The PDK used here is ASAP7 with modified .lib files: the timing, capacitance and power values were changed, while the .lef, .gds and wire RC files are unchanged. All results below are for the modified .lib, and differ from what the original PDK gives.

File: src/rtl/hamming_pkg.sv
// Shared Hamming(16,11) SECDED definitions: FSM state type, codeword bit positions
// and the reference encode function, reused by the encode and decode stages.
package hamming_pkg;

  typedef enum logic [2:0] {
    IDLE,
    RD_LO,
    RD_HI,
    WR_LO,
    WR_HI,
    FIN
  } enc_state_t;

  // Parity bit positions inside the 16-bit codeword; data fills the rest.
  localparam int unsigned POS_P0 = 0;
  localparam int unsigned POS_P1 = 1;
  localparam int unsigned POS_P2 = 2;
  localparam int unsigned POS_P4 = 4;
  localparam int unsigned POS_P8 = 8;

  // m[0] is b1, m[10] is b11.
  function automatic logic [15:0] hamming_encode(input logic [10:0] m);
    logic [15:0] cw;
    cw          = '0;
    cw[15:9]    = m[10:4];
    cw[7:5]     = m[3:1];
    cw[3]       = m[0];
    cw[POS_P8]  = ^m[10:4];
    cw[POS_P4]  = ^{m[10:7], m[3:1]};
    cw[POS_P2]  = ^{m[10], m[9], m[6], m[5], m[3], m[2], m[0]};
    cw[POS_P1]  = ^{m[10], m[8], m[6], m[4], m[3], m[1], m[0]};
    cw[POS_P0]  = ^cw[15:1];
    return cw;
  endfunction

endpackage

File: src/rtl/hamming_enc_engine_if.sv
// Single-port data memory bus; the engine is master, the memory is slave.
interface hamming_enc_engine_if #(
  parameter int unsigned W = 8,
  parameter int unsigned A = 8
);
  logic [A-1:0] MemAddr;
  logic         MemRdEn;
  logic         MemWrEn;
  logic [W-1:0] MemWrData;
  logic [W-1:0] MemRdData;

  modport master (
    output MemAddr, MemRdEn, MemWrEn, MemWrData,
    input  MemRdData
  );

  modport slave (
    input  MemAddr, MemRdEn, MemWrEn, MemWrData,
    output MemRdData
  );
endinterface

File: src/rtl/hamming_parity_gen.sv
// Purely combinational Hamming(16,11) SECDED encoder: 11-bit message in, codeword out.
module hamming_parity_gen
  import hamming_pkg::*;
(
  input  logic [10:0] msg,
  output logic [15:0] codeword
);

  assign codeword = hamming_encode(msg);

endmodule

File: src/rtl/hamming_enc_engine.sv
// Memory-to-memory Hamming(16,11) encode engine: reads COUNT byte-pair messages at
// SRC_BASE, writes byte-pair codewords at DST_BASE, then pulses Done.
module hamming_enc_engine
  import hamming_pkg::*;
#(
  parameter int unsigned W        = 8,
  parameter int unsigned A        = 8,
  parameter int unsigned SRC_BASE = 0,
  parameter int unsigned DST_BASE = 30,
  parameter int unsigned COUNT    = 15
) (
  input  logic                 Clk,
  input  logic                 Reset,
  input  logic                 Start,
  output logic                 Busy,
  output logic                 Done,
  hamming_enc_engine_if.master mem
);

  localparam logic [A-1:0] SRC  = A'(SRC_BASE);
  localparam logic [A-1:0] DST  = A'(DST_BASE);
  localparam logic [A-1:0] LAST = A'(COUNT - 1);

  enc_state_t   state;
  enc_state_t   state_next;
  logic [A-1:0] idx;
  logic [A-1:0] offs;
  logic [7:0]   lo_q;
  logic [2:0]   hi_q;
  logic [15:0]  cw;

  // Address arithmetic is A bits wide, so base + offset wraps modulo 2**A.
  assign offs = idx << 1;

  hamming_parity_gen u_parity (
    .msg      ({hi_q, lo_q}),
    .codeword (cw)
  );

  // NOTE: sequential state uses non-blocking assignments so every register
  // samples pre-edge values regardless of process ordering.
  always_ff @(posedge Clk) begin
    if (Reset) state <= IDLE;
    else       state <= state_next;
  end

  always_ff @(posedge Clk) begin
    if (Reset) begin
      idx  <= '0;
      lo_q <= '0;
      hi_q <= '0;
    end else begin
      case (state)
        IDLE:    if (Start) idx <= '0;
        RD_LO:   lo_q <= mem.MemRdData[7:0];
        RD_HI:   hi_q <= mem.MemRdData[2:0];
        WR_HI:   if (idx != LAST) idx <= idx + A'(1);
        default: ;
      endcase
    end
  end

  always_comb begin
    state_next = state;
    case (state)
      IDLE:    if (Start) state_next = RD_LO;
      RD_LO:   state_next = RD_HI;
      RD_HI:   state_next = WR_LO;
      WR_LO:   state_next = WR_HI;
      WR_HI:   state_next = (idx == LAST) ? FIN : RD_LO;
      FIN:     state_next = IDLE;
      default: state_next = IDLE;
    endcase
  end

  // NOTE: every output gets a default before the case so no path can infer a latch.
  always_comb begin
    mem.MemAddr   = '0;
    mem.MemRdEn   = 1'b0;
    mem.MemWrEn   = 1'b0;
    mem.MemWrData = '0;
    Busy          = (state != IDLE);
    Done          = (state == FIN);
    case (state)
      RD_LO: begin
        mem.MemAddr = SRC + offs;
        mem.MemRdEn = 1'b1;
      end
      RD_HI: begin
        mem.MemAddr = SRC + offs + A'(1);
        mem.MemRdEn = 1'b1;
      end
      WR_LO: begin
        mem.MemAddr   = DST + offs;
        mem.MemWrEn   = 1'b1;
        mem.MemWrData = cw[7:0];
      end
      WR_HI: begin
        mem.MemAddr   = DST + offs + A'(1);
        mem.MemWrEn   = 1'b1;
        mem.MemWrData = cw[15:8];
      end
      default: ;
    endcase
  end

endmodule

File: src/flat_wrapper.sv
// flat-port wrapper written by rule: the top's interface ports become plain ports
module hamming_enc_engine_flat import hamming_pkg::*;
#(
  parameter int unsigned W        = 8,
  parameter int unsigned A        = 8,
  parameter int unsigned SRC_BASE = 0,
  parameter int unsigned DST_BASE = 30,
  parameter int unsigned COUNT    = 15
)
  (Clk, Reset, Start, Busy, Done, mem_MemAddr, mem_MemRdEn, mem_MemWrEn, mem_MemWrData, mem_MemRdData);
  hamming_enc_engine_if #(.W(W), .A(A)) mem_i ();
  input  logic Clk;
  input  logic Reset;
  input  logic Start;
  output logic Busy;
  output logic Done;
  output wire logic [$bits(mem_i.MemAddr)-1:0] mem_MemAddr;
  output wire logic [$bits(mem_i.MemRdEn)-1:0] mem_MemRdEn;
  output wire logic [$bits(mem_i.MemWrEn)-1:0] mem_MemWrEn;
  output wire logic [$bits(mem_i.MemWrData)-1:0] mem_MemWrData;
  input wire logic [$bits(mem_i.MemRdData)-1:0] mem_MemRdData;
  assign mem_MemAddr = mem_i.MemAddr;
  assign mem_MemRdEn = mem_i.MemRdEn;
  assign mem_MemWrEn = mem_i.MemWrEn;
  assign mem_MemWrData = mem_i.MemWrData;
  assign mem_i.MemRdData = mem_MemRdData;
  hamming_enc_engine #(.W(W), .A(A), .SRC_BASE(SRC_BASE), .DST_BASE(DST_BASE), .COUNT(COUNT)) u_core (.Clk(Clk), .Reset(Reset), .Start(Start), .Busy(Busy), .Done(Done), .mem(mem_i));
endmodule
File: config.mk
export PLATFORM = asap7
export DESIGN_NAME = hamming_enc_engine_flat
export DESIGN_NICKNAME = d
export VERILOG_FILES = /design/src/rtl/hamming_pkg.sv /design/src/rtl/hamming_enc_engine_if.sv /design/src/rtl/hamming_parity_gen.sv /design/src/rtl/hamming_enc_engine.sv /design/src/flat_wrapper.sv
export SDC_FILE = /design/constraint.sdc
export NUM_CORES = 1
export LEC_CHECK = 0
export BUFFER_PORTS_ARGS = -buffer_cell BUFx2_ASAP7_75t_R
export CAP_MARGIN = 20
export CORE_ASPECT_RATIO = 0.8
export CORE_UTILIZATION = 60
export CORNER = WC
export CTS_BUF_LIST = BUFx8_ASAP7_75t_R
export CTS_CLUSTER_DIAMETER = 50
export CTS_CLUSTER_SIZE = 10
export DETAILED_ROUTE_END_ITERATION = 8
export PLACE_DENSITY = 0.91
export SLEW_MARGIN = 25
export SYNTH_ARGS = -nofsm -noshare
export SYNTH_HDL_FRONTEND = slang
export SYNTH_SLANG_ARGS = --single-unit
export WC_NLDM_LIB_FILES = /design/modified/asap7sc7p5t_AO_RVT_SS_nldm_211120.lib /design/modified/asap7sc7p5t_INVBUF_RVT_SS_nldm_220122.lib /design/modified/asap7sc7p5t_OA_RVT_SS_nldm_211120.lib /design/modified/asap7sc7p5t_SIMPLE_RVT_SS_nldm_211120.lib /design/modified/asap7sc7p5t_SEQ_RVT_SS_nldm_220123.lib
File: constraint.sdc
# times in ps, capacitances in fF
create_clock -name Clk -period 760 [get_ports Clk]
set_clock_uncertainty 5 [all_clocks]
set_input_delay 38 -clock Clk [delete_from_list [all_inputs] [get_ports Clk]]
set_output_delay 38 -clock Clk [all_outputs]
set_load 0.5 [all_outputs]
File: asap7_excerpts/config.mk
# Some lines of asap7/config.mk
# A value set with ?= is a default, which the design's own settings replace.
export DONT_USE_CELLS          = *x1p*_ASAP7* *xp*_ASAP7*
export DONT_USE_CELLS          += SDF* ICG*
export MIN_ROUTING_LAYER       ?= M2
export MIN_CLK_ROUTING_LAYER   ?= M4
export MAX_ROUTING_LAYER       ?= M7
File: asap7_excerpts/tech.lef
# Some lines of asap7/lef/asap7_tech_1x_201209.lef
LAYER M1
  TYPE ROUTING ;
  DIRECTION VERTICAL ;
  PITCH 0.036 ;
  WIDTH 0.018 ;
END M1
LAYER M2
  TYPE ROUTING ;
  DIRECTION HORIZONTAL ;
  WIDTH 0.018 ;
  PITCH 0.045 0.036 ;
END M2
LAYER M3
  TYPE ROUTING ;
  DIRECTION VERTICAL ;
  PITCH 0.036 ;
  WIDTH 0.018 ;
END M3
LAYER M4
  TYPE ROUTING ;
  DIRECTION HORIZONTAL ;
  PITCH 0.048 ;
  WIDTH 0.024 ;
END M4
LAYER M5
  TYPE ROUTING ;
  DIRECTION VERTICAL ;
  PITCH 0.048 ;
  WIDTH 0.024 ;
END M5
LAYER M6
  TYPE ROUTING ;
  DIRECTION HORIZONTAL ;
  PITCH 0.064 ;
  WIDTH 0.032 ;
END M6
LAYER M7
  TYPE ROUTING ;
  DIRECTION VERTICAL ;
  PITCH 0.064 ;
  WIDTH 0.032 ;
  TYPE ROUTING ;
  DIRECTION VERTICAL ;
END M7
# Some lines of asap7/lef/asap7sc7p5t_28_R_1x_220121a.lef
SITE asap7sc7p5t
  CLASS CORE ;
  SIZE 0.054 BY 0.270 ;
END asap7sc7p5t
File: asap7_excerpts/setRC.tcl
# Some lines of asap7/setRC.tcl
# Resistance in kohm and capacitance in fF, per um of wire. Final timing uses extracted values instead.
set_layer_rc -layer M2 -resistance 4.62311E-02 -capacitance 1.84542E-01
set_layer_rc -layer M3 -resistance 3.63251E-02 -capacitance 1.53955E-01
set_layer_rc -layer M4 -resistance 2.03083E-02 -capacitance 1.89434E-01
set_layer_rc -layer M5 -resistance 1.93005E-02 -capacitance 1.71593E-01
set_layer_rc -layer M6 -resistance 1.18619E-02 -capacitance 1.76146E-01
set_layer_rc -layer M7 -resistance 1.25311E-02 -capacitance 1.47030E-01
set_wire_rc -signal -resistance 3.23151E-02 -capacitance 1.73323E-01
set_wire_rc -clock -resistance 5.13971E-02 -capacitance 1.44549E-01
File: asap7_excerpts/modified/cells.lib
/* modified .lib (not the original values) */
/* Excerpt of the modified library that the flow read. It holds, for a selection of cell families,
   the type with the most total area after synthesis (run 1). Some cells of the worst setup path
   after layout (run 1) are included. Some of that path's arcs have their delay table, with only the
   index points near the path's slews and loads. Further tables are examples, with their first few
   index points only. All files have the units and conditions of the first. Everything else is left
   out. */
/* /design/modified/asap7sc7p5t_AO_RVT_SS_nldm_211120.lib (modified) */
library (asap7sc7p5t_AO_RVT_SS_nldm_211120) {
  delay_model : table_lookup;
  capacitive_load_unit (1,ff);
  leakage_power_unit : "1pW";
  time_unit : "1ps";
  voltage_unit : "1V";
  nom_voltage : 0.63;
  lu_table_template (delay_template_7x7_x1) {
    variable_1 : input_net_transition;
    variable_2 : total_output_net_capacitance;
  }
  cell (AO21x1_ASAP7_75t_R) {
    area : 0.08748;
    leakage_power () {
      value : 925.431;
    }
    pin (Y) {
      direction : output;
      function : "(A1 * A2) + (B)";
      timing () {
        related_pin : "A1";
        timing_sense : positive_unate;
        timing_type : combinational;
        cell_fall (delay_template_7x7_x1) {
          index_1 ("10, 20, 40");
          index_2 ("0.72, 1.44");
          values ( \
            "25.149, 28.9322", \
            "27.5004, 31.2385", \
            "32.3505, 36.112" \
          );
        }
      }
    }
    pin (A1) {
      direction : input;
      capacitance : 0.421895;
      rise_capacitance : 0.421895;
      fall_capacitance : 0.415789;
    }
    pin (A2) {
      direction : input;
      capacitance : 0.433167;
      rise_capacitance : 0.432971;
      fall_capacitance : 0.433167;
    }
    pin (B) {
      direction : input;
      capacitance : 0.433896;
      rise_capacitance : 0.43078;
      fall_capacitance : 0.433896;
    }
  }
}
/* /design/modified/asap7sc7p5t_INVBUF_RVT_SS_nldm_220122.lib (modified) */
library (asap7sc7p5t_INVBUF_RVT_SS_nldm_211120) {
  lu_table_template (delay_template_7x7_x1) {
    variable_1 : input_net_transition;
    variable_2 : total_output_net_capacitance;
  }
  cell (BUFx2_ASAP7_75t_R) {
    area : 0.0729;
    pin (Y) {
      direction : output;
      function : "A";
      timing () {
        related_pin : "A";
        timing_sense : positive_unate;
        timing_type : combinational;
        cell_fall (delay_template_7x7_x1) {
          index_1 ("10, 20, 40");
          index_2 ("1.44, 2.88");
          values ( \
            "35.7975, 41.4488", \
            "40.2092, 45.8805", \
            "48.7868, 54.4675" \
          );
        }
      }
    }
    pin (A) {
      direction : input;
      capacitance : 0.633125;
      rise_capacitance : 0.633125;
      fall_capacitance : 0.632969;
    }
  }
  cell (BUFx3_ASAP7_75t_R) {
    area : 0.08748;
    leakage_power () {
      value : 2913.72;
    }
    pin (Y) {
      direction : output;
      function : "A";
    }
    pin (A) {
      direction : input;
      capacitance : 0.734634;
      rise_capacitance : 0.73457;
      fall_capacitance : 0.734634;
    }
  }
  cell (INVx1_ASAP7_75t_R) {
    area : 0.04374;
    leakage_power () {
      value : 438.438;
    }
    pin (Y) {
      direction : output;
      function : "!A";
    }
    pin (A) {
      direction : input;
      capacitance : 0.486163;
      rise_capacitance : 0.486163;
      fall_capacitance : 0.485614;
    }
  }
  cell (INVx2_ASAP7_75t_R) {
    area : 0.05832;
    pin (Y) {
      direction : output;
      function : "!A";
      timing () {
        related_pin : "A";
        timing_sense : negative_unate;
        timing_type : combinational;
        cell_fall (delay_template_7x7_x1) {
          index_1 ("40, 80, 160");
          index_2 ("2.88, 5.76, 11.52");
          values ( \
            "23.7459, 32.7705, 47.3503", \
            "32.4801, 45.0388, 63.2757", \
            "43.9795, 61.6358, 87.5142" \
          );
        }
      }
    }
    pin (A) {
      direction : input;
      capacitance : 0.931862;
      rise_capacitance : 0.931862;
      fall_capacitance : 0.930426;
    }
  }
}
/* /design/modified/asap7sc7p5t_OA_RVT_SS_nldm_211120.lib (modified) */
library (asap7sc7p5t_OA_RVT_SS_nldm_211120) {
  lu_table_template (delay_template_7x7_x1) {
    variable_1 : input_net_transition;
    variable_2 : total_output_net_capacitance;
  }
  power_lut_template (power_template_7x7_x1) {
    variable_1 : input_transition_time;
    variable_2 : total_output_net_capacitance;
  }
  cell (OA21x2_ASAP7_75t_R) {
    area : 0.10206;
    pin (Y) {
      direction : output;
      function : "(A1 * B) + (A2 * B)";
      timing () {
        related_pin : "A2";
        timing_sense : positive_unate;
        timing_type : combinational;
        cell_fall (delay_template_7x7_x1) {
          index_1 ("5, 10, 20");
          index_2 ("1.44, 2.88, 5.76");
          values ( \
            "39.9896, 45.8068, 55.3418", \
            "41.2627, 47.0863, 56.6442", \
            "44.2719, 50.101, 59.6521" \
          );
        }
      }
    }
    pin (A1) {
      direction : input;
      capacitance : 0.487355;
      rise_capacitance : 0.482914;
      fall_capacitance : 0.487355;
    }
    pin (A2) {
      direction : input;
      capacitance : 0.515778;
      rise_capacitance : 0.515778;
      fall_capacitance : 0.515038;
    }
    pin (B) {
      direction : input;
      capacitance : 0.505028;
      rise_capacitance : 0.505028;
      fall_capacitance : 0.49927;
    }
  }
  cell (OAI22x1_ASAP7_75t_R) {
    area : 0.1458;
    leakage_power () {
      value : 2264.58;
    }
    pin (Y) {
      direction : output;
      function : "(!A1 * !A2) + (!B1 * !B2)";
      internal_power () {
        related_pin : "B2";
        when : "(!A1 * A2 * !B1)";
        rise_power (power_template_7x7_x1) {
          index_1 ("5, 10");
          index_2 ("0.72, 1.44, 2.88");
          values ( \
            "0.352709, 0.353826, 0.354822", \
            "0.348408, 0.348979, 0.351403" \
          );
        }
      }
    }
    pin (A1) {
      direction : input;
      capacitance : 0.937054;
      rise_capacitance : 0.929573;
      fall_capacitance : 0.937054;
    }
    pin (A2) {
      direction : input;
      capacitance : 1.06855;
      rise_capacitance : 1.06855;
      fall_capacitance : 1.06664;
    }
    pin (B1) {
      direction : input;
      capacitance : 0.855165;
      rise_capacitance : 0.855165;
      fall_capacitance : 0.852783;
    }
    pin (B2) {
      direction : input;
      capacitance : 0.986546;
      rise_capacitance : 0.986546;
      fall_capacitance : 0.976059;
    }
  }
}
/* /design/modified/asap7sc7p5t_SIMPLE_RVT_SS_nldm_211120.lib (modified) */
library (asap7sc7p5t_SIMPLE_RVT_SS_nldm_211120) {
  lu_table_template (delay_template_7x7_x1) {
    variable_1 : input_net_transition;
    variable_2 : total_output_net_capacitance;
  }
  power_lut_template (power_template_7x7_x1) {
    variable_1 : input_transition_time;
    variable_2 : total_output_net_capacitance;
  }
  cell (AND2x2_ASAP7_75t_R) {
    area : 0.08748;
    pin (Y) {
      direction : output;
      function : "(A * B)";
      timing () {
        related_pin : "B";
        timing_sense : positive_unate;
        timing_type : combinational;
        cell_rise (delay_template_7x7_x1) {
          index_1 ("80, 160, 320");
          index_2 ("5.76, 11.52");
          values ( \
            "72.087, 93.3036", \
            "86.3442, 107.925", \
            "106.013, 127.262" \
          );
        }
      }
    }
    pin (A) {
      direction : input;
      capacitance : 0.536995;
      rise_capacitance : 0.536995;
      fall_capacitance : 0.524585;
    }
    pin (B) {
      direction : input;
      capacitance : 0.588466;
      rise_capacitance : 0.587866;
      fall_capacitance : 0.588466;
    }
  }
  cell (AND3x1_ASAP7_75t_R) {
    area : 0.08748;
    leakage_power () {
      value : 829.29;
    }
    pin (Y) {
      direction : output;
      function : "(A * B * C)";
    }
    pin (A) {
      direction : input;
      capacitance : 0.658402;
      rise_capacitance : 0.656455;
      fall_capacitance : 0.658402;
    }
    pin (B) {
      direction : input;
      capacitance : 0.61336;
      rise_capacitance : 0.61336;
      fall_capacitance : 0.602381;
    }
    pin (C) {
      direction : input;
      capacitance : 0.612412;
      rise_capacitance : 0.612412;
      fall_capacitance : 0.599311;
    }
  }
  cell (NAND2x1_ASAP7_75t_R) {
    area : 0.08748;
    leakage_power () {
      value : 1213.68;
    }
    pin (Y) {
      direction : output;
      function : "(!A) + (!B)";
      timing () {
        related_pin : "A";
        timing_sense : negative_unate;
        timing_type : combinational;
        cell_rise (delay_template_7x7_x1) {
          index_1 ("5, 10, 20");
          index_2 ("0.72, 1.44");
          values ( \
            "12.5298, 16.5029", \
            "13.9062, 17.9133", \
            "16.8674, 20.8503" \
          );
        }
      }
    }
    pin (A) {
      direction : input;
      capacitance : 0.767666;
      rise_capacitance : 0.767666;
      fall_capacitance : 0.740709;
    }
    pin (B) {
      direction : input;
      capacitance : 0.767289;
      rise_capacitance : 0.767212;
      fall_capacitance : 0.767289;
    }
  }
  cell (NOR3x1_ASAP7_75t_R) {
    area : 0.16038;
    leakage_power () {
      value : 1299.92;
    }
    pin (Y) {
      direction : output;
      function : "(!A * !B * !C)";
      timing () {
        related_pin : "A";
        timing_sense : negative_unate;
        timing_type : combinational;
        cell_rise (delay_template_7x7_x1) {
          index_1 ("5, 10");
          index_2 ("0.72, 1.44, 2.88");
          values ( \
            "17.9262, 24.138, 36.2169", \
            "19.301, 25.5801, 37.7244" \
          );
        }
      }
    }
    pin (A) {
      direction : input;
      capacitance : 1.17482;
      rise_capacitance : 1.17482;
      fall_capacitance : 1.17035;
    }
    pin (B) {
      direction : input;
      capacitance : 1.13881;
      rise_capacitance : 1.10467;
      fall_capacitance : 1.13881;
    }
    pin (C) {
      direction : input;
      capacitance : 1.09595;
      rise_capacitance : 1.05512;
      fall_capacitance : 1.09595;
    }
  }
  cell (OR3x1_ASAP7_75t_R) {
    area : 0.08748;
    leakage_power () {
      value : 1285.86;
    }
    pin (Y) {
      direction : output;
      function : "(A) + (B) + (C)";
      timing () {
        related_pin : "C";
        timing_sense : positive_unate;
        timing_type : combinational;
        cell_rise (delay_template_7x7_x1) {
          index_1 ("40, 80, 160");
          index_2 ("5.76, 11.52, 23.04");
          values ( \
            "69.6701, 109.192, 187.993", \
            "78.8897, 118.444, 197.248", \
            "91.4451, 130.972, 209.954" \
          );
        }
      }
    }
    pin (A) {
      direction : input;
      capacitance : 0.538195;
      rise_capacitance : 0.538195;
      fall_capacitance : 0.53747;
    }
    pin (B) {
      direction : input;
      capacitance : 0.500685;
      rise_capacitance : 0.494223;
      fall_capacitance : 0.500685;
    }
    pin (C) {
      direction : input;
      capacitance : 0.501196;
      rise_capacitance : 0.49244;
      fall_capacitance : 0.501196;
    }
  }
  cell (XNOR2x2_ASAP7_75t_R) {
    area : 0.16038;
    leakage_power () {
      value : 2131.97;
    }
    pin (Y) {
      direction : output;
      function : "(A * B) + (!A * !B)";
      timing () {
        related_pin : "A";
        timing_sense : positive_unate;
        timing_type : combinational;
        when : "B";
        cell_rise (delay_template_7x7_x1) {
          index_1 ("5, 10");
          index_2 ("1.44, 2.88, 5.76");
          values ( \
            "31.5814, 37.4097, 47.4801", \
            "32.892, 38.7224, 48.7938" \
          );
        }
      }
      internal_power () {
        related_pin : "B";
        when : "!A";
        rise_power (power_template_7x7_x1) {
          index_1 ("5, 10");
          index_2 ("1.44, 2.88, 5.76");
          values ( \
            "0.595881, 0.604382, 0.612612", \
            "0.590428, 0.598751, 0.607012" \
          );
        }
      }
    }
    pin (A) {
      direction : input;
      capacitance : 0.983388;
      rise_capacitance : 0.982501;
      fall_capacitance : 0.983388;
    }
    pin (B) {
      direction : input;
      capacitance : 0.936082;
      rise_capacitance : 0.936082;
      fall_capacitance : 0.843276;
    }
  }
}
/* /design/modified/asap7sc7p5t_SEQ_RVT_SS_nldm_220123.lib (modified) */
library (asap7sc7p5t_SEQ_RVT_SS_nldm_220123) {
  lu_table_template (delay_template_7x7) {
    variable_1 : input_net_transition;
    variable_2 : total_output_net_capacitance;
  }
  power_lut_template (passive_power_template_7x1) {
    variable_1 : input_transition_time;
  }
  cell (DFFHQNx1_ASAP7_75t_R) {
    area : 0.2916;
    leakage_power () {
      value : 2392.66;
    }
    pin (QN) {
      direction : output;
      function : "IQN";
      timing () {
        related_pin : "CLK";
        timing_sense : non_unate;
        timing_type : rising_edge;
        cell_fall (delay_template_7x7) {
          index_1 ("20, 40");
          index_2 ("5.76, 11.52");
          values ( \
            "105.628, 134.276", \
            "111.915, 140.615" \
          );
        }
      }
    }
    pin (CLK) {
      direction : input;
      capacitance : 0.397508;
      rise_capacitance : 0.397445;
      fall_capacitance : 0.397508;
      internal_power () {
        when : "(!D * !QN)";
        fall_power (passive_power_template_7x1) {
          index_1 ("5, 10, 20");
          values ( \
            "0.834909, 0.831018, 0.823439" \
          );
        }
      }
    }
    pin (D) {
      direction : input;
      capacitance : 0.467006;
      rise_capacitance : 0.467006;
      fall_capacitance : 0.461605;
    }
    ff (IQN,IQNN) {
      clocked_on : "CLK";
      next_state : "!D";
    }
  }
}
The following results are with the modified .lib, not the original.
# After elaboration in Yosys (flattened, before gate mapping)
# Index checks and enable logic that the tools add are counted.
[totals]
mem_bits_ro = 0
latch_bits = 0
mem_bits_rw = 0
inputBits = 11
word_cells = 38
n_memories = 0
register_bits = 22
out_inout_bits = 20
[op_classes]
n_shift = 0
bitwise_logic = 0
add_sub_neg = 4
mul = 0
mux = 10
n_eq_ne = 9
n_lt_le_gt_ge = 0
reduce_logical = 11
n_div = 0
[op_table]
columns = ["op", "count"]
rows = [
  ["$pmux 8 s2", 2],
  ["$pmux 8 s4", 1],
  ["$reduce_xor 7->1", 4],
  ["$add 8x1->8 const B", 3],
  ["$mux 8", 2],
  ["$pmux 3 s5", 1],
  ["$reduce_xor 15->1", 1],
  ["$add 5x8->8 const A", 1],
  ["$eq 8x4->1 const B", 1],
  ["$ne 8x4->1 const B", 1],
  ["$eq 3x2->1 const B", 2],
  ["$eq 3x3->1 const B", 2],
  ["$mux 3", 2],
  ["$reduce_or 2->1", 2],
  ["$eq 3x1->1 const B", 1],
  ["$logic_not 3->1", 1],
  ["$reduce_and 3->1", 1],
  ["$reduce_bool 3->1", 1],
  ["$mux 1", 2],
  ["$ne 2x1->1 const B", 1],
  ["$ne 2x2->1 const B", 1],
  ["$reduce_bool 2->1", 1],
]

# Depth between registers and ports, before layout
# Gate-level depths: netlist (run 1).
[depth]
depth_word = 3
ltp_mapped = 8
mapped_depth_nobuf = 6

# Cells and area by module
# From an unflattened synthesis (run 1), not the netlist that was laid out.
[unflattened]
hier_cells = 220
area_unflattened_um2 = 26.142
[modules_own_cells]
columns = ["module", "seq_area_each_um2", "cells_each", "n_inst", "area_per_inst_um2"]
rows = [
  ["hamming_enc_engine", 6.415, 188, 1, 21.870],
  ["hamming_parity_gen", 0.000, 32, 1, 4.272],
]

# Worst setup path after synthesis (run 1)
# Ideal clock, no wire load.
[synth_timing]
path_kind = "register -> output"
startpoint = "reg u_core.state[2]"
endpoint = "out mem_MemAddr[1]"
path_buffers = 2
stages_incl_launch_ff = 9
arrival_time_ps = 363.1
setup_slack_ps = 353.9
required_ps = 717.0
path_cell_list = "DFFHQNx1 -> INVx2 -> OR3x1 -> BUFx3 -> AND2x4 -> INVx5 -> AND2x2 -> AO21x2 -> BUFx4f"
[synth_between]
elab_chain_len = 2
elab_cells_between_ends = 5
cone_classes = "eq/ne: 4; mux: 1"
[synth_rtl]
columns = ["item", "line_no", "text"]
rows = [
  ["start: declaration", "hamming_enc_engine.sv:24", "enc_state_t state;"],
  ["start signal: assignment", "hamming_enc_engine.sv:44", "else state <= state_next;"],
  ["$eq 3x3->1 (tied with other cells)", "hamming_enc_engine.sv:84", "case (state)"],
  ["$pmux 8 s4 (*)", "hamming_enc_engine.sv:84", ""],
  ["end: declaration", "flat_wrapper.sv:17", "output wire logic [$bits(mem_i.MemAddr)-1:0] mem_MemAddr;"],
]
# Mark *: on every way between the ends. The rest lies on a longest branch, timed or not.

# Final worst setup path (run 1)
[layout_timing]
startpoint = "reg u_core.state[2]"
endpoint = "out mem_MemAddr[6]"
# The elaborated chain is that of the path after synthesis.

# Use of the excerpt's cells after synthesis (run 1)
[synth_cells_by_type]
columns = ["cell_type", "count", "area_um2"]
rows = [
  ["DFFHQNx1", 22, 6.415],
  ["XNOR2x2", 24, 3.849],
  ["OAI22x1", 13, 1.895],
  ["NAND2x1", 18, 1.575],
  ["BUFx3", 14, 1.225],
  ["OR3x1", 8, 0.700],
  ["AND3x1", 6, 0.525],
  ["BUFx2", 7, 0.510],
  ["OA21x2", 5, 0.510],
  ["AND2x2", 5, 0.437],
  ["AO21x1", 4, 0.350],
  ["INVx1", 8, 0.350],
  ["NOR3x1", 2, 0.321],
  ["INVx2", 2, 0.117],
  ["other types (15)", 37, 4.345],
  ["all cells", 175, 23.124],
]

# Worst setup path after layout (run 1), arc by arc
# Extracted parasitics: loads include the wires, and delays are computed at the effective capacitance, not at the whole load.
[layout_launch]
path_kind = "register -> output"
launch_clk_at_ps = 78.7
[layout_arcs]
columns = ["cell_type", "pins", "edge_in_out", "input_wire_delay_ps", "in_slew_ps", "fanout", "output_load_fF", "arc_delay_ps", "t_out_ps"]
rows = [
  ["DFFHQNx1", "CLK to QN", "rise to fall", 0.0, 26.2, 8, 6.13, 109.2, 188.0],
  ["INVx2", "A to Y", "fall to rise", 0.6, 80.3, 4, 2.38, 32.8, 221.3],
  ["OR3x1", "C to Y", "rise to rise", 0.1, 40.3, 11, 10.91, 104.4, 325.9],
  ["AND2x2", "B to Y", "rise to rise", 1.5, 179.0, 7, 6.91, 92.5, 419.9],
  ["INVx2", "A to Y", "rise to fall", 1.1, 68.6, 5, 3.12, 30.9, 451.9],
  ["AO21x1", "A1 to Y", "fall to fall", 0.2, 33.5, 1, 0.64, 30.4, 482.5],
  ["OA21x2", "A2 to Y", "fall to fall", 0.1, 11.8, 1, 0.75, 39.0, 521.6],
  ["BUFx2", "A to Y", "fall to fall", 0.1, 17.3, 1, 0.66, 35.9, 557.5],
]
[layout_path_end]
arrival_time_ps = 557.6
required_ps = 717.0
setup_slack_ps = 159.4

The following results are with the modified .lib, not the original.
==> results of run 1 <==
## per-layer routing
layer	track usage	up-vias	wire length, µm
M1	-	613	-
M2	0.161	815	152
M3	0.146	96	186
M4	0.0193	25	39
M5	0.0300	0	18
M6	0	0	0
M7	0	-	0
## worst paths after layout
| path | from | to | slack, ps | cells past startpoint |
|---|---|---|---|---|
| setup / recovery | u_core.state[2] | mem_MemAddr[6] | 159 | 7 |
| hold / removal | mem_MemRdData[6] | u_core.lo_q[6] | 14 | 2 |
| setup reg to reg | u_core.state[2] | u_core.state[1] | 328 | 5 |
| hold reg to reg | u_core.idx[7] | u_core.idx[7] | 102 | 2 |
## cells in the final DEF (no fill, tap or decap), types with 3 or more instances in the layout
cell type	count
NAND2x1	18
OA211x2	14
OR3x1	8
BUFx2	30
BUFx8	3
OAI22x1	13
XNOR2x2	24
OR2x2	3
AND3x1	6
OA21x2	5
DFFHQNx1	22
AO21x1	4
AND2x2	5
OAI21x1	5
INVx1	8
## power by group through the flow
stage / combinational (mW) / clock [mW] / sequential, mW
finish: 0.0287 / 0.0189 / 0.0552
global route: 0.0296 / 0.0199 / 0.0553
CTS: 0.0289 / 0.0190 / 0.0552
detailed placement: 0.0288 / 0 / 0.0570
global placement: 0.0282 / 0 / 0.0569
floorplan: 0.0280 / 0 / 0.0567
## final cells by class
class                   count  area (µm²)
multi-input cells         119        14.1
fillers                   194        12.3
flip-flops and latches     22        6.42
repair buffers             30        2.19
well taps                  40        1.17
inverters                  11       0.569
clock buffers               3       0.525
## worst register-to-register path, delay by kind of cell (launching register included)
family	cells	stage delay, ps
buf+inv	2	50
simple gates	2	205
flops	1	111
compound gates	1	45
## kinds of logic (layout without fill, tap and decap cells)
logic type,after synthesis,in the layout,synth area share
xor gates and xnor gates,24,24,0.166
buffers and inverters,34,44,0.111
and+or+nand+nor,49,49,0.201
AOI/OAI and AO/OA,46,46,0.245
DFF,22,22,0.277
## state kept, by name (all words and copies together), names as in the netlist
name          count
u_core.idx        8
u_core.lo_q       8
u_core.state      3
u_core.hi_q       3
## metrics by stage
stage               area (µm²)  power [mW]
floorplan                 23.1      0.0847
global placement          24.5      0.0851
detailed placement        24.5      0.0857
CTS                       25.0       0.103
global route              25.0       0.105
finish                    25.0       0.103
==> metrics.md, run 1 <==
| Metric | Value |
|---|---|
| Worst slack, placed | 249 ps |
| Worst path cell trace | INVx2 > OR3x1 > AND2x2 > INVx2 > AO21x1 > OA21x2 > BUFx2 |
| WHS | 14.2 ps |
| Critical Path Start Type | register |
| Syn Area/Cell | 0.132 µm² |
| # Post-CTS Setup Buffers | 0 |
| Kind of critical path | register to output pin |
| Synth warnings | 1 |
| Fraction of layout cells with a size suffix above 1 | 0.497 |
| Starting DRT DRC Count | 34 |
| Vias in the first global route | 1,524 |
| Max IR drop VDD | 1.41 mV |
| Worst skew pair latency | 79 ps |
| Count leader, synth | XNOR2x2 |
| Clock-pin slew on the worst setup and hold paths | 27 ps |
| Distinct cells, synth | 29 |
| Top FF cell, synth | DFFHQNx1 |
| Core Area | 37.3 µm² |
| Post-synth top cells | XNOR2x2, DFFHQNx1, NAND2x1 |
| Number of H-tree levels | 1 |
| Synth area leaders | DFFHQNx1, XNOR2x2, OAI22x1 |
| Placer's final routability congestion estimate | 0.522 |
| PostCTS Resize Cnt | 0 |
| CTS Buf Count | 3 |
| Worst-margin pin slew | 208 ps |
| Fin util | 0.670 |
| DRT antenna net count | 0 |
| Synth area leader | DFFHQNx1 |
| Die width | 8.94 µm |
| Slowest-stage cell, CP | DFFHQNx1 |
| Most frequent cell on the critical path | INVx2 |
| Layout Nets | 198 |
| Slew Viols, Final | 0 |
| Placed Cells | 222 |
| Rows | 20 |
| Finished Layout Cells | 225 |
| Crit Path Max Fanout | 11 |
| Seq/Total Area, Yosys | 0.277 |
| Syn nets | 186 |
| Maximum number of pins on one net before global-route repair | 18 |
| Rel. slew slack | 0.351 |
| Sequential Power Share | 0.537 |
| # setup viols final | 0 |
| Clock power share | 0.184 |
| Max Clk Rate | 1.67 GHz |
| First-pass GRT wire length | 650 µm |
| Setup crit end kind | output pin |
| CP arrival | 558 ps |
| Area added between synthesis and finish | 8.13% |
| WL/cell | 1.76 µm |
| CTS tree | built |
| CP delay by family, top | simple AND/OR/NAND/NOR gates |
| DIE HEIGHT | 7.55 µm |
| Die area | 67.5 µm² |
| # IOs | 31 |
| Worst hold path class | primary input to register |
| Vias per cell | 6.88 |
| Final Hold Vio Count | 0 |
| Setup TNS | 0 ps |
| WL final | 396 µm |
| Period utilization | 0.790 |
| Dpl hpwl | 312 µm |
| Clk buf depth | 2 |
| RSZ-0062 raised after global routing | false |
| Share of the synthesized area in the top cell type | 0.277 |
| Switching Fraction | 0.176 |
| Total net switching power | 0.0181 mW |
| Total clock sinks | 22 |
| Static Leak | 286 nW |
| Slowest stage delay, CP | 109 ps |
| Comb power frac | 0.279 |
| Starting Density | 0.620 |
| Total iterations of the first detailed-routing run | 3 |
| Cell Area, Synth | 23.1 µm² |
| CP bufs+invs | 3 |
| Post-route setup slack | 159 ps |
| CTS Root Cell | BUFx8 |
| Asr flop ratio synth | 0 |
| Gr usage total | 0.0730 |
| CTS Hold Bufs | 0 |
| Ant diodes | 0 |
| Worst Path Required | 717 ps |
| Maxcap violations | 0 |
| Flops & latches, synth | 22 |
| DRC viols | 0 |
| Pwr dens | 4110 nW/µm² |
| # port buffers | 30 |
| Fin crit period | 601 ps |
| Cells after Synth | 175 |
| Global route overflow | 0 |
| Pint | 0.0844 mW |
| Status | finished, final reports clean |
| Via count | 1,549 |
No activity file was read; power rests on OpenSTA's default activity.
==> run 2, diff against run 1 <==
--- a/config.mk
+++ b/config.mk
@@ -5,6 +5,7 @@
 export SDC_FILE = /design/constraint.sdc
 export NUM_CORES = 1
 export LEC_CHECK = 0
+export ABC_AREA = 1
 export BUFFER_PORTS_ARGS = -buffer_cell BUFx2_ASAP7_75t_R
 export CAP_MARGIN = 20
 export CORE_ASPECT_RATIO = 0.8
@@ -14,7 +15,7 @@
 export CTS_CLUSTER_DIAMETER = 50
 export CTS_CLUSTER_SIZE = 10
 export DETAILED_ROUTE_END_ITERATION = 8
-export PLACE_DENSITY = 0.91
+export PLACE_DENSITY = 0.88
 export SLEW_MARGIN = 25
 export SYNTH_ARGS = -nofsm -noshare
 export SYNTH_HDL_FRONTEND = slang
==> constraint.sdc (replaced) <==
# times in ps, capacitances in fF
create_clock -name Clk -period 590 [get_ports Clk]
set_clock_uncertainty 5 [all_clocks]
set_input_delay 29.5 -clock Clk [delete_from_list [all_inputs] [get_ports Clk]]
set_output_delay 29.5 -clock Clk [all_outputs]
set_load 0.5 [all_outputs]
The following results are with the modified .lib, not the original.
==> run 2 against run 1 <==
Net effect: via count up 46%; count of clock-buffer cells in the layout unchanged; synthesized cell count rose by 70%; die area up 32%; largest power group is now combinational logic; register-to-register slack worse by 200 ps; hold slack lost 14 ps.
==> metrics.md, run 2 <==
| Metric | Value |
|---|---|
| Slowest stage delay, CP | 131 ps (was 109 ps) |
| Flops & latches, synth | 22 (unchanged) |
| DIE HEIGHT | 8.65 µm (was 7.55 µm) |
| Die width | 10.3 µm (was 8.94 µm) |
| Synth area leaders | NAND2x1, DFFHQNx1, XOR2x2 (was DFFHQNx1, XNOR2x2, OAI22x1) |
| Fin crit period | 537 ps |
| WL final | 539 µm (was 396 µm) |
| Global route overflow | 0 (unchanged) |
| Pwr Total | 0.253 mW (was 0.103 mW) |
| Via count | 2,265 (was 1,549) |
| Asr flop ratio synth | 0 (unchanged) |
| Starting DRT DRC Count | 35 (was 34) |
| Most common cell after layout, fill and taps aside | NAND2x1 (was BUFx2) |
| Max IR drop VDD | 2.17 mV (was 1.41 mV) |
| Vias per cell | 6.43 (was 6.88) |
| CP delay by family, top | flip-flops (was simple AND/OR/NAND/NOR gates) |
| Clk buf depth | 2 (unchanged) |
| Placed Cells | 348 (was 222) |
| Static Leak | 354 nW (was 286 nW) |
| Top Registers | u_core.idx (8), u_core.lo_q (8) (unchanged) |
| Number of H-tree levels | 1 (unchanged) |
| # port buffers | 30 (unchanged) |
| Synth area leader | NAND2x1 (was DFFHQNx1) |
| Finished Cell Area | 34.8 µm² (was 25.0 µm²) |
| Worst Path Required | 556 ps (was 717 ps) |
| # Post-CTS Setup Buffers | 0 (unchanged) |
| Slew Viols, Final | 0 (unchanged) |
| Most frequent cell on the critical path | NAND2x1 (was INVx2) |
| Count leader, synth | NAND2x1 (was XNOR2x2) |
| Status | finished, final reports clean (unchanged) |
| Starting Density | 0.620 (about the same) |
| Core Area | 53.5 µm² (was 37.3 µm²) |
| Maxcap violations | 0 (unchanged) |
| Max Clk Rate | 1.86 GHz |
| RR Startpoint | u_core.state[0] (was u_core.state[2]) |
| Maximum number of pins on one net before global-route repair | 18 (unchanged) |
| PostCTS Resize Cnt | 0 (unchanged) |
| Distinct cells, synth | 29 (unchanged) |
| CP bufs+invs | 3 (unchanged) |
| Layout Nets | 317 (was 198) |
| Finished Layout Cells | 352 (was 225) |
| WHS | 0.0809 ps (was 14.2 ps) |
| Gr usage total | 0.0753 (was 0.0730) |
| Slowest-stage cell, CP | DFFHQNx1 (unchanged) |
| Crit Path Max Fanout | 9 (was 11) |
| RSZ-0062 raised after global routing | false (unchanged) |
| Total iterations of the first detailed-routing run | 4 (was 3) |
| Crit. Startpoint | u_core.lo_q[1] (was u_core.state[2]) |
| Clock-pin slew on the worst setup and hold paths | 26 ps (was 27 ps) |
| Syn Area/Cell | 0.111 µm² (was 0.132 µm²) |
| Period utilization | 0.909 |
| Vias in the first global route | 2,003 (was 1,524) |
| Dpl hpwl | 448 µm (was 312 µm) |
| First-pass GRT wire length | 904 µm (was 650 µm) |
| Pwr dens | 7280 nW/µm² (was 4110 nW/µm²) |
| Setup TNS | 0 ps (unchanged) |
| Worst hold path class | primary input to register (unchanged) |
| WL/cell | 1.53 µm (was 1.76 µm) |
| Worst path cell trace | XNOR2x2 > NAND2x1 > NAND2x1 > NAND2x1 > NAND2x2 > INVx2 > NAND2x1 > NAND2x1 > NAND2x1 > NAND2x1 > AOI21x1 > AOI21x1 > INVx2 > BUFx2 (was INVx2 > OR3x1 > AND2x2 > INVx2 > AO21x1 > OA21x2 > BUFx2) |
| Placer's final routability congestion estimate | 0.548 (was 0.522) |
| DRT antenna net count | 0 (unchanged) |
| Synth warnings | 1 (unchanged) |
| Rel. slew slack | 0.314 (was 0.351) |
| # IOs | 31 (unchanged) |
| CP arrival | 502 ps (was 558 ps) |
| Top FF cell, synth | DFFHQNx1 (unchanged) |
| Worst skew pair latency | 78 ps (was 79 ps) |
| Cell Area, Synth | 33.2 µm² (was 23.1 µm²) |
| Rows | 24 (was 20) |
| Area after DPL | 34.2 µm² (was 24.5 µm²) |
| Critical Path Start Type | register (unchanged) |
| Area added between synthesis and finish | 4.79% (was 8.13%) |
| # setup viols final | 0 (unchanged) |
| Cells after Synth | 298 (was 175) |
| Setup crit end kind | output pin (unchanged) |
| Final Hold Vio Count | 0 (unchanged) |
| Commonest cells after routing, fill and taps aside | NAND2x1, INVx1, BUFx2 (was BUFx2, XNOR2x2, DFFHQNx1) |
| Kind of critical path | register to output pin (unchanged) |
| Total clock sinks | 22 (unchanged) |
| Worst-margin pin slew | 220 ps (was 208 ps) |
| Post-synth top cells | NAND2x1, INVx1, DFFHQNx1 (was XNOR2x2, DFFHQNx1, NAND2x1) |
| Ant diodes | 0 (unchanged) |
| Syn nets | 309 (was 186) |
| Die area | 89.3 µm² (was 67.5 µm²) |
| CTS Root Cell | BUFx8 (unchanged) |
| Share of the synthesized area in the top cell type | 0.224 (was 0.277) |
| CTS Buf Count | 3 (unchanged) |
| DRC viols | 0 (unchanged) |
| Seq/Total Area, Yosys | 0.193 (was 0.277) |
| CTS tree | built (unchanged) |
| Fraction of layout cells with a size suffix above 1 | 0.326 (was 0.497) |
| Hold path start | Start (was mem_MemRdData[6]) |
## run 2: cell types whose count changed after synthesis, moves of 6 or more
cell,change
INVx1,+27
AND3x1,-6
OAI22x1,-12
OA211x2,-6
BUFx2,+11
NAND3x1,+7
AOI21x1,+13
BUFx3,-9
XNOR2x2,-20
NAND2x2,+10
XOR2x2,+17
NAND2x1,+67
## run 2: logic make-up (layout without fill, tap and decap cells)
kind of cell | after synthesis | count (layout) | synth area share
buffers and inverters | 73 | 79 | 0.144
flip-flops | 22 | 22 | 0.193
XOR/XNOR | 21 | 21 | 0.101
AND/OR/NAND/NOR | 128 | 128 | 0.374
AO/OA/AOI/OAI | 54 | 54 | 0.188
## run 2: worst paths after layout
check | cells after the start | end | slack [ps]
worst max register to register | 11 | u_core.idx[7] | 128
worst max-delay path | 14 | mem_MemWrData[0] | 53
worst min-delay path | 3 | u_core.state[0] | 0.08
worst min register to register | 1 | u_core.idx[0] | 84
## run 2: per-layer routing
metal	wire length (µm)	up-vias	global-route usage
M7	0	-	0
M1	-	935	-
M5	15	0	0.0189
M6	0	0	0
M3	252	132	0.144
M4	47	19	0.0161
M2	224	1179	0.185
## run 2: power breakdown
group	internal, mW	switching, mW
sequential	0.0797	0.00934
combinational	0.0774	0.0626
clock	0.0143	0.00966
total	0.171	0.0816
## run 2: layout make-up
| type | count | area (µm²) |
|---|---|---|
| multi-input cells | 203 | 22.0 |
| fillers | 296 | 18.7 |
| flip-flops and latches | 22 | 6.42 |
| repair buffers | 31 | 2.26 |
| inverters | 45 | 2.17 |
| well taps | 48 | 1.40 |
| clock buffers | 3 | 0.525 |
## run 2: tightest hold or removal path, delay by kind of cell
kind / cells / cell delay [ps]
buffers and inverters: 1 / 29
AND/OR/NAND/NOR: 1 / 28
AO/OA/AOI/OAI: 1 / 16
## run 2: repair_timing
action | 4_1_cts | 5_1_grt
hold endpoints to repair | 5 | 0
hold buffers | 1 | 0
endpoints found under the setup margin | 0 | 0
## run 2: metrics by stage
stage                util  worst slack (ps)
floorplan               -               203
global placement    0.639               135
detailed placement  0.639               134
CTS                 0.650              53.5
global route        0.650              35.5
finish              0.650              53.4
==> run 3, diff against run 2 <==
--- a/config.mk
+++ b/config.mk
@@ -5,11 +5,9 @@
 export SDC_FILE = /design/constraint.sdc
 export NUM_CORES = 1
 export LEC_CHECK = 0
-export ABC_AREA = 1
 export BUFFER_PORTS_ARGS = -buffer_cell BUFx2_ASAP7_75t_R
 export CAP_MARGIN = 20
-export CORE_ASPECT_RATIO = 0.8
-export CORE_UTILIZATION = 60
+export CORE_UTILIZATION = 58
 export CORNER = WC
 export CTS_BUF_LIST = BUFx8_ASAP7_75t_R
 export CTS_CLUSTER_DIAMETER = 50
The following results are with the modified .lib, not the original.
==> run 3 against run 2 <==
Net effect: hold slack improved by 4.7 ps; wire length down 26%; critical endpoint is now mem_MemAddr[6]; non-clock buffer count rose by 1; clock power is 5% higher; maximum frequency shrank 3.2%; setup slack got worse by 18 ps; first-iteration DRC count stayed put; sequential share of layout area is 6.8 points higher; largest power group is now registers; global-route usage rose by 0.17 points; utilization increased by 0.28 points.
==> metrics.md, run 3 (synthesis results as in run 1) <==
| Metric | Value |
|---|---|
| Status | finished, final reports clean (unchanged) |
| Dpl hpwl | 322 µm (was 448 µm) |
| Kind of critical path | register to output pin (unchanged) |
| Core Area | 38.9 µm² (was 53.5 µm²) |
| Worst-margin pin slew | 150 ps (was 220 ps) |
| CTS Hold Bufs | 0 (was 1) |
| Period utilization | 0.939 (was 0.909) |
| Starting Density | 0.594 (was 0.620) |
| Worst skew pair latency | 79 ps (was 78 ps) |
| Layout Nets | 200 (was 317) |
| First-pass GRT wire length | 686 µm (was 904 µm) |
| Rows | 23 (was 24) |
| CTS tree | built (unchanged) |
| Vias in the first global route | 1,517 (was 2,003) |
| Clock-pin slew on the worst setup and hold paths | 27 ps (was 26 ps) |
| Finished Cell Area | 25.4 µm² (was 34.8 µm²) |
| Fraction of layout cells with a size suffix above 1 | 0.505 (was 0.326) |
| Max Clk Rate | 1.80 GHz (was 1.86 GHz) |
| Post-route setup slack | 35.8 ps (was 53.4 ps) |
| Worst hold path class | primary input to register (unchanged) |
| Ant diodes | 0 (unchanged) |
| Vias per cell | 6.76 (was 6.43) |
| Pwr dens | 5250 nW/µm² (was 7280 nW/µm²) |
| Setup TNS | 0 ps (unchanged) |
| Total clock sinks | 22 (unchanged) |
| CTS Root Cell | BUFx8 (unchanged) |
| DRT antenna net count | 0 (unchanged) |
| Slowest stage delay, CP | 104 ps (was 131 ps) |
| Rel. slew slack | 0.530 (was 0.314) |
| RSZ-0062 raised after global routing | false (unchanged) |
| Clk buf depth | 2 (unchanged) |
| Setup crit end kind | output pin (unchanged) |
| # setup viols final | 0 (unchanged) |
| Total iterations of the first detailed-routing run | 2 (was 4) |
| Area after DPL | 24.8 µm² (was 34.2 µm²) |
| Die area | 69.1 µm² (was 89.3 µm²) |
| CP arrival | 520 ps (was 502 ps) |
| WHS | 4.75 ps (was 0.0809 ps) |
| Final Hold Vio Count | 0 (unchanged) |
| PostCTS Resize Cnt | 0 (unchanged) |
| WL final | 400 µm (was 539 µm) |
| Global route overflow | 0 (unchanged) |
| Fin util | 0.653 (was 0.650) |
| Worst slack, placed | 126 ps (was 134 ps) |
| Area added between synthesis and finish | 9.77% (was 4.79%) |
| Gr usage total | 0.0769 (was 0.0753) |
| Fin crit period | 554 ps (was 537 ps) |
| Finished Layout Cells | 234 (was 352) |
| WL/cell | 1.71 µm (was 1.53 µm) |
| Slew Viols, Final | 0 (unchanged) |
| Placer's final routability congestion estimate | 0.473 (was 0.548) |
| # port buffers | 30 (unchanged) |
| # Post-CTS Setup Buffers | 0 (unchanged) |
| Slowest-stage cell, CP | DFFHQNx1 (unchanged) |
| Number of H-tree levels | 1 (unchanged) |
| Worst Path Required | 556 ps (about the same) |
| Max IR drop VDD | 1.75 mV (was 2.17 mV) |
| DIE HEIGHT | 8.31 µm (was 8.65 µm) |
| Maximum number of pins on one net before global-route repair | 18 (unchanged) |
| Worst path cell trace | NAND2x1 > OR2x2 > AND2x2 > INVx2 > AO21x1 > OA21x2 > BUFx2 (was XNOR2x2 > NAND2x1 > NAND2x1 > NAND2x1 > NAND2x2 > INVx2 > NAND2x1 > NAND2x1 > NAND2x1 > NAND2x1 > AOI21x1 > AOI21x1 > INVx2 > BUFx2) |
| DRC viols | 0 (unchanged) |
| Critical Path Start Type | register (unchanged) |
| Placed Cells | 230 (was 348) |
| Die width | 8.31 µm (was 10.3 µm) |
| Via count | 1,583 (was 2,265) |
| # IOs | 31 (unchanged) |
| Crit Path Max Fanout | 11 (was 9) |
| Starting DRT DRC Count | 35 (unchanged) |
| Commonest cells after routing, fill and taps aside | BUFx2, XNOR2x2, DFFHQNx1 (was NAND2x1, INVx1, BUFx2) |
| CTS Buf Count | 3 (unchanged) |
| Most common cell after layout, fill and taps aside | BUFx2 (was NAND2x1) |
| Pwr Total | 0.133 mW (was 0.253 mW) |
| Top Registers | u_core.idx (8), u_core.lo_q (8) (unchanged) |
| Maxcap violations | 0 (unchanged) |
| Static Leak | 289 nW (was 354 nW) |
==> run 3: power breakdown <==
part | switching, mW | internal (mW) | leakage [nW] | total [mW]
combinational | 0.0107 | 0.0260 | 235 | 0.0369
clock | 0.0103 | 0.0149 | 10.6 | 0.0252
sequential | 0.00257 | 0.0684 | 43.7 | 0.0710
==> run 3: routing by layer <==
metal,routed length [µm],vias to the layer above,share of wire,GRT usage
M1,-,618,-,-
M2,149,854,0.37,0.164
M3,212,89,0.53,0.168
M4,26,22,0.065,0.0183
M5,12,0,0.030,0.0199
M6,0,0,0,0
M7,0,-,0,0
==> run 3: path summary, 6_finish.rpt <==
check | to | slack, ps | cells past startpoint | start
max | mem_MemAddr[6] | 36 | 7 | u_core.state[1]
min | u_core.lo_q[6] | 5 | 2 | mem_MemRdData[6]
max reg2reg | u_core.idx[6] | 183 | 5 | u_core.idx[0]
min reg2reg | u_core.idx[7] | 106 | 2 | u_core.idx[6]
==> run 3: critical path, delay by kind of cell (launching register included) <==
kind                   cells  cell delay [ps]
AO/OA/AOI/OAI              2               68
AND/OR/NAND/NOR            3              201
flip-flops                 1              104
buffers and inverters      2               65
==> run 3: area by class of cell <==
cell class,instances,area (µm²)
clock inverters,1,0.0583
well taps,46,1.34
flip-flops and latches,22,6.42
fillers,204,13.5
inverters,11,0.569
multi-input cells,119,14.1
clock buffers,3,0.525
repair buffers,32,2.33
